$ cat src/rtl/store_buffer.sv
// Posted-write FIFO that queues word/half/byte stores and drains them to a
// byte-serial memory bus little-endian, with word-granular load-conflict reporting.
module store_buffer #(
  parameter int DEPTH_LOG  = 2,
  parameter int ADDR_WIDTH = 32
) (
  input  logic                  clk,
  input  logic                  rst,
  input  logic                  rdy,
  input  logic                  wr_i,
  input  logic [2:0]            len_i,
  input  logic [ADDR_WIDTH-1:0] addr_i,
  input  logic [31:0]           data_i,
  output logic                  busy_o,
  output logic                  empty_o,
  output logic                  mem_req,
  input  logic                  mem_grant,
  output logic                  mem_wr,
  output logic [ADDR_WIDTH-1:0] mem_addr,
  output logic [7:0]            mem_dout,
  input  logic [ADDR_WIDTH-1:0] query_addr,
  output logic                  query_conflict
);

  localparam int DEPTH = 1 << DEPTH_LOG;
  localparam logic [DEPTH_LOG:0] DEPTH_CNT = (DEPTH_LOG+1)'(DEPTH);
  localparam logic [DEPTH_LOG:0] CNT_ONE   = (DEPTH_LOG+1)'(1);

  localparam logic [1:0] S_IDLE = 2'd0;
  localparam logic [1:0] S_WAIT = 2'd1;
  localparam logic [1:0] S_SEND = 2'd2;

  // Length is kept as the index of the final byte so the drain compares k directly.
  function automatic logic [1:0] last_idx(input logic [2:0] len);
    case (len)
      3'd1:    return 2'd0;
      3'd2:    return 2'd1;
      default: return 2'd3;
    endcase
  endfunction

  function automatic logic same_word(input logic [ADDR_WIDTH-1:0] a,
                                     input logic [ADDR_WIDTH-1:0] b);
    return ((a ^ b) >> 2) == '0;
  endfunction

  logic [ADDR_WIDTH-1:0] ent_addr_q [DEPTH];
  logic [1:0]            ent_last_q [DEPTH];
  logic [31:0]           ent_data_q [DEPTH];

  logic [1:0]           state_q, state_d;
  logic [1:0]           k_q, k_d;
  logic [DEPTH_LOG-1:0] head_q, head_d, tail_q, tail_d;
  logic [DEPTH_LOG:0]   count_q, count_d;

  logic                 full, push, pop;
  logic [DEPTH_LOG-1:0] off;

  always_comb begin
    full = (count_q == DEPTH_CNT);
    push = rdy && wr_i && !full;
    pop  = rdy && (state_q == S_SEND) && mem_grant && (k_q == ent_last_q[head_q]);

    state_d = state_q;
    k_d     = k_q;
    head_d  = pop  ? head_q + 1'b1 : head_q;
    tail_d  = push ? tail_q + 1'b1 : tail_q;
    count_d = count_q;
    if (push && !pop)      count_d = count_q + CNT_ONE;
    else if (pop && !push) count_d = count_q - CNT_ONE;

    if (rdy) begin
      case (state_q)
        S_IDLE: if (count_q != '0) begin
          state_d = S_WAIT;
          k_d     = 2'd0;
        end
        S_WAIT: if (mem_grant) state_d = S_SEND;
        S_SEND: if (mem_grant) begin
          if (pop) state_d = S_IDLE;
          else     k_d     = k_q + 2'd1;
        end
        default: state_d = S_IDLE;
      endcase
    end
  end

  always_comb begin
    busy_o   = (count_q >= DEPTH_CNT - CNT_ONE);
    empty_o  = (count_q == '0) && (state_q == S_IDLE);
    mem_req  = (state_q == S_WAIT) || (state_q == S_SEND);
    mem_wr   = rdy && (state_q == S_SEND) && mem_grant;
    mem_addr = '0;
    mem_dout = '0;
    if (state_q == S_SEND) begin
      mem_addr = ent_addr_q[head_q] + ADDR_WIDTH'(k_q);
      mem_dout = ent_data_q[head_q][{k_q, 3'b000} +: 8];
    end
  end

  // The head stays visible to loads until its last byte has been popped.
  always_comb begin
    query_conflict = wr_i && same_word(addr_i, query_addr);
    off            = '0;
    for (int i = 0; i < DEPTH; i++) begin
      off = DEPTH_LOG'(i) - head_q;
      if (({1'b0, off} < count_q) && same_word(ent_addr_q[i], query_addr))
        query_conflict = 1'b1;
    end
  end

  always_ff @(posedge clk) begin
    if (push) begin
      ent_addr_q[tail_q] <= addr_i;
      ent_last_q[tail_q] <= last_idx(len_i);
      ent_data_q[tail_q] <= data_i;
    end
  end

  always_ff @(posedge clk) begin
    if (rst) begin
      state_q <= S_IDLE;
      k_q     <= 2'd0;
      head_q  <= '0;
      tail_q  <= '0;
      count_q <= '0;
    end else begin
      state_q <= state_d;
      k_q     <= k_d;
      head_q  <= head_d;
      tail_q  <= tail_d;
      count_q <= count_d;
    end
  end

`ifndef SYNTHESIS
  always_ff @(posedge clk) begin
    if (!rst && rdy && wr_i && full)
      $error("store_buffer: store to %h dropped, buffer full", addr_i);
  end
`endif

endmodule

$ cat config.mk
export PLATFORM = asap7
export DESIGN_NAME = store_buffer
export DESIGN_NICKNAME = d
export VERILOG_FILES = /design/src/rtl/store_buffer.sv
export SDC_FILE = /design/constraint.sdc
export NUM_CORES = 1
export LEC_CHECK = 0
export BUFFER_PORTS_ARGS = -buffer_cell BUFx2_ASAP7_75t_R
export CAP_MARGIN = 20
export CORE_ASPECT_RATIO = 0.9
export CORE_MARGIN = 0.75
export CORE_UTILIZATION = 45
export CORNER = WC
export DETAILED_ROUTE_END_ITERATION = 8
export PLACE_DENSITY_LB_ADDON = 0.08
export SLEW_MARGIN = 15
export SYNTH_ARGS = -nofsm -noshare
export SYNTH_HDL_FRONTEND = slang
export SYNTH_SLANG_ARGS = --single-unit
$ cat constraint.sdc
# times in ps, capacitances in fF
create_clock -name clk -period 805 [get_ports clk]
set_clock_uncertainty 20 [all_clocks]
set_input_delay 161 -clock clk [delete_from_list [all_inputs] [get_ports clk]]
set_output_delay 161 -clock clk [all_outputs]
set_load 5 [all_outputs]
-- Word level (Yosys, flattened, before mapping)
Memory sizes are Yosys's and may differ from the RTL's. A register that Yosys moved wholly into a read port is not among the register bits.
Index checks and enable logic that the tools add are counted.
- $add $sub $neg: 10
- magnitude comparators: 5
- equality and inequality tests: 11
- shift operators: 1
- muxes and demuxes: 27
- bitwise gates (word level): 5
- reductions and logical operators: 29
- operator list (kind ; number):
    logical NOT 32 bit ; 5
    XOR 32 bit ; 5
    adder 32 x 2 -> 32 bit ; 1
    2-to-1 mux 32 bit ; 1
    indexed part select 32 x 6 -> 8 bit ; 1
    2-to-1 mux 2 bit ; 14
    logical AND 1 bit ; 13
    less-than comparator 2 x 3 -> 1 bit ; 4
    != test 2 bit, second input constant ; 5
    AND reduction 5 bit ; 2
    2-to-1 mux 8 bit ; 1
    case mux 2 bit (2 select lines) ; 2
    adder 2 x 1 -> 2 bit, second input constant ; 3
    2-to-1 mux 1 bit ; 6
    2-to-1 mux 3 bit ; 2
    case mux 2 bit (3 select lines) ; 1
    nonzero test 2 bit ; 2
    subtractor 1 x 2 -> 2 bit, first input constant ; 2
    subtractor 2 bit, first input constant ; 2
    adder 3 x 1 -> 3 bit, second input constant ; 1
    == test 3 x 1 -> 1 bit, second input constant ; 1
    == test 3 x 2 -> 1 bit, second input constant ; 1
    == test 3 bit, second input constant ; 1
    >= comparator 3 x 2 -> 1 bit, second input constant ; 1
    other kinds (9) ; 11
- register bits after elaboration: 11
- bits in writable memories: 264
- input port bits: 104
- output and inout bits: 45
- logic and storage cells: 96
- memories kept: 3
- memory list (name ; words ; bits a word ; read ports ; clocked after memory_dff ; wr ports ; line ; source):
    ent_addr_q ; 4 ; 32 ; 5 ; 1 ; 1 ; 47 ; logic [ADDR_WIDTH-1:0] ent_addr_q [DEPTH];
    ent_data_q ; 4 ; 32 ; 1 ; 1 ; 1 ; 49 ; logic [31:0] ent_data_q [DEPTH];
    ent_last_q ; 4 ; 2 ; 1 ; 1 ; 1 ; 48 ; logic [1:0] ent_last_q [DEPTH];

-- Depth between registers and ports, before layout
- depth in word-level cells: 7
- mapped depth: 11
- gate-level depth less buffers: 7

-- Worst setup path before layout
No wires, ideal clock.
- path kind: input port to output port
- start point: input query_addr[25]
- end point: output query_conflict
- data arrival time: 575.7 ps
- required time: 624.0 ps
- setup slack: 48.3 ps
- stages on the path: 8
- buffers on the path: 1
- path through: BUFx3 > XNOR2x1 > OR4x1 > OR5x1 > OR5x1 > OR5x1 > OA211x2 > NAND3x2
- cells in the longest elaborated chain, start to end: 7
- elaborated cells between the ends (all ways): 19
- those cells by class: mux: 4; bitwise: 5; reduce/logical: 10
- ends and longest elaborated chain (element ; line ; source):
    start, declared ; 21 ; input logic [ADDR_WIDTH-1:0] query_addr,
    XOR 32 bit ; 44 ; return ((a ^ b) >> 2) == '0;
    logical NOT 32 bit ; 44 ;
    logical AND 1 bit (on tied branches) ; 103, 107 ;
    2-to-1 mux 1 bit (3 in series) ; 107 ; if (({1'b0, off} < count_q) && same_word(ent_addr_q[i], query_addr))
    2-to-1 mux 1 bit (*) ; 107 ;
    end, declared ; 22 ; output logic query_conflict
Mark *: on every way between the ends. The rest lies on a longest branch, timed or not.

==> results_dict.tcl <==
set metrics [dict create \
    status "finished, violations left" \
    violations "negative setup slack" \
    overflow 0 \
    finalCritPeriodShare 1.10 \
    required_ps 624 \
    synth_seq_cells 277 \
    dp.final_hpwl_mm 4.59 \
    synth_top_flop_cell "DFFHQNx1" \
    start_kind "flop" \
    p_seq_frac 0.469 \
    netlist_area_sq_um 234 \
    fillers 2699 \
    vias_per_cell 8.10 \
    final.setup.tns_ps -1557 \
    route.detailed.drc 0 \
    grt_pass1_vias 15169 \
    top_level_ports 149 \
    drive_gt1_frac 0.382 \
    critPathKind "flop to output port" \
    grt_pass1_wl_mm 9.29 \
    multi_input_area_sq_um 135 \
    end_kind "output port" \
    num_vias 17668 \
    ctsHoldBuffers 0 \
    grt_max_degree 75 \
    p_switching_uw 297 \
    port_buffers 146 \
    post_synth_num_cell_types 45 \
    setup_ws_ps -80.8 \
    areaGrowthSynthToFinish_pct 11.9 \
    worstMarginPinSlew_ps 278 \
    leakage_nw 3500 \
    ant_nets 0 \
    die_h_microns 23.1 \
    min_to "tail_q[0]" \
    slew-limit-headroom 0.132 \
    max_freq_ghz 1.13 \
    path_clk_slew_ps 25 \
    design_area_sq_um 262 \
    ir_worst_vdd_uv 1750 \
    placed_area_sq_um 243 \
    insertion_delay_ps 126 \
    fin_crit_ps 886 \
    final_common_cell "AO21x1" \
    post_drt_wl_per_cell_microns 3.01 \
    final-hold-violation-count 0 \
    ff2ff_path_depth 11 \
    drv_cap 0 \
    hp-class "input port to flop" \
    pre_cts_slack_ps -28.3 \
    clock-sinks 277 \
    design.core.area_sq_um 511 \
    register_area_sq_um 80.8 \
    synth_cells 1870 \
    ctsRootBufferMaster "BUFx8" \
    cp_max_fo 9 \
    dr.pass1.iters 4 \
    p_int_uw 757 \
    rsz0062_at_grt "yes" \
    hp-start "rst" \
    initial_core_util 0.457 \
    num_rows 79 \
    cts_tree "done" \
    clk_path_buf_depth 3 \
    avgSynthCellArea_sq_um 0.125 \
    nNetsFinal 2116 \
    wl_mm 6.56 \
    switching_share 0.281 \
    cts_buffers 18 \
    diodes 0 \
    yosys_warnings 1 \
    async_reset_ff_frac 0 \
    placed_cells_incl_taps 2102 \
    yosysSeqAreaShare 0.345 \
    crit_arrival_ps 705 \
    drtIter0Drc 330 \
    syn-num-nets 1974 \
    die-width_microns 25.5 \
    final_cells 2180 \
    maxSlewViolCount 0 \
    power.density_nw_per_um2 4040 \
    rrSetupSlack_ps 162 \
    p_clk_frac 0.250 \
    die_area_sq_um 590 \
    finalSetupViolCount 34 \
    gp_congestion 0.631 \
    hold-path-cell-count 2 \
    grt.total_usage 0.129 \
    reg2reg_to "k_q[1]" \
    p_comb_frac 0.281 \
    finish.utilization 0.512 \
    htreeDepth 1 \
    layout_common_cells "311 x AO21x1, 274 x DFFHQNx1, 177 x BUFx2, 172 x NOR2x1, 153 x INVx1" \
]
through the flow:
step	hold WS, ps	total power, mW
2_1_floorplan	59.0	0.738
3_3_place_gp	60.7	0.789
3_5_place_dp	61.9	0.791
4_1_cts	48.1	1.05
5_1_grt	47.1	1.09
6_report	47.5	1.06
power by group through the flow:
stage / registers, mW / clock network, mW / logic [mW]
floorplan: 0.497 / 0 / 0.241
global placement: 0.507 / 0 / 0.282
detailed placement: 0.507 / 0 / 0.284
CTS: 0.496 / 0.266 / 0.292
global route: 0.500 / 0.276 / 0.310
finish: 0.496 / 0.264 / 0.297
synth_stat cells, types with 4 or more instances:
master    number  area (sq um)
AO21x1       319          27.9
DFFHQNx1     277          80.8
NOR2x1       172          15.0
INVx1        154          6.74
AND2x2       139          12.2
NAND2x1      133          11.6
OA211x2      122          14.2
BUFx2        113          8.24
XNOR2x2       84          13.5
AND3x1        40          3.50
OA21x2        38          3.88
OR3x1         32          2.80
OR4x1         29          2.96
XOR2x2        21          3.37
OR2x2         19          1.66
BUFx3         17          1.49
OAI21x1       17          1.98
OAI22x1       17          2.48
AO221x1       13          1.90
AOI21x1       13          1.52
OR5x1         13          1.52
XNOR2x1       13          2.27
AND4x1         8         0.816
AO22x1         8          1.05
AO31x2         7          1.63
BUFx4f         7         0.816
AO211x2        5          1.17
BUFx6f         5         0.729
OA222x2        5         0.875
BUFx12f        4          1.05
NAND3x1        4         0.642
logic make-up after synthesis:
| family | Yosys count | share of synthesized area |
|---|---|---|
| and+or+nand+nor | 602 | 0.235 |
| AOI/OAI and AO/OA | 568 | 0.254 |
| adders and majority gates | 4 | 0.00231 |
| DFF | 277 | 0.345 |
| xor gates and xnor gates | 118 | 0.0818 |
| buffers and inverters | 301 | 0.0818 |
metal layers:
metal / wire length, microns / track usage / share of wire / vias up
M7: 0 / 0 / 0 / -
M6: 0 / 0 / 0 / 0
M5: 134 / 0.0172 / 0.020 / 0
M4: 766 / 0.0429 / 0.12 / 112
M3: 2790 / 0.230 / 0.42 / 1134
M2: 2870 / 0.346 / 0.44 / 9857
M1: - / - / - / 6565
state kept, by name (all words and copies together), names as in the netlist, named ones only:
| register | count |
|---|---|
| ent_last_q | 8 |
| k_q | 2 |
| state_q | 2 |
| ent_addr_q | 128 |
| tail_q | 2 |
| head_q | 2 |
| count_q | 3 |
| ent_data_q | 128 |
final cells by class:
class | instances | area share
Tap cell | 158 | 0.0176
Timing Repair Buffer | 267 | 0.100
Inverter | 155 | 0.0265
Multi-Input combinational cell | 1292 | 0.517
Clock inverter | 2 | 0.00150
Sequential cell | 277 | 0.309
Clock buffer | 28 | 0.0276
Timing Repair inverter | 1 | 0.000334
worst max-delay path by stage:
stage	slack, ps	from	to
finish	-81	flop	mem_addr[31]
global route	-95	flop	mem_addr[31]
CTS	-68	flop	mem_addr[31]
detailed placement	-28	query_addr[12]	query_conflict
global placement	-26	query_addr[12]	query_conflict
floorplan	48	query_addr[25]	query_conflict
worst max-delay path, stage by stage, from the launching register on:
cell,delay [ps]
DFFHQNx3,118
BUFx12f,45
BUFx12f,34
NAND2x1,18
OA211x2,51
OA222x2,66
AND4x1,58
AND4x2,61
AND3x1,45
NOR3x1,25
BUFx3,45
timing repair:
item,in CTS,in global routing
setup buffers,25,9
pin swaps,23,14
setup endpoints to repair,40,38
gates cloned,11,3
resized for setup,130,53
(Power assumes the default switching activity.)
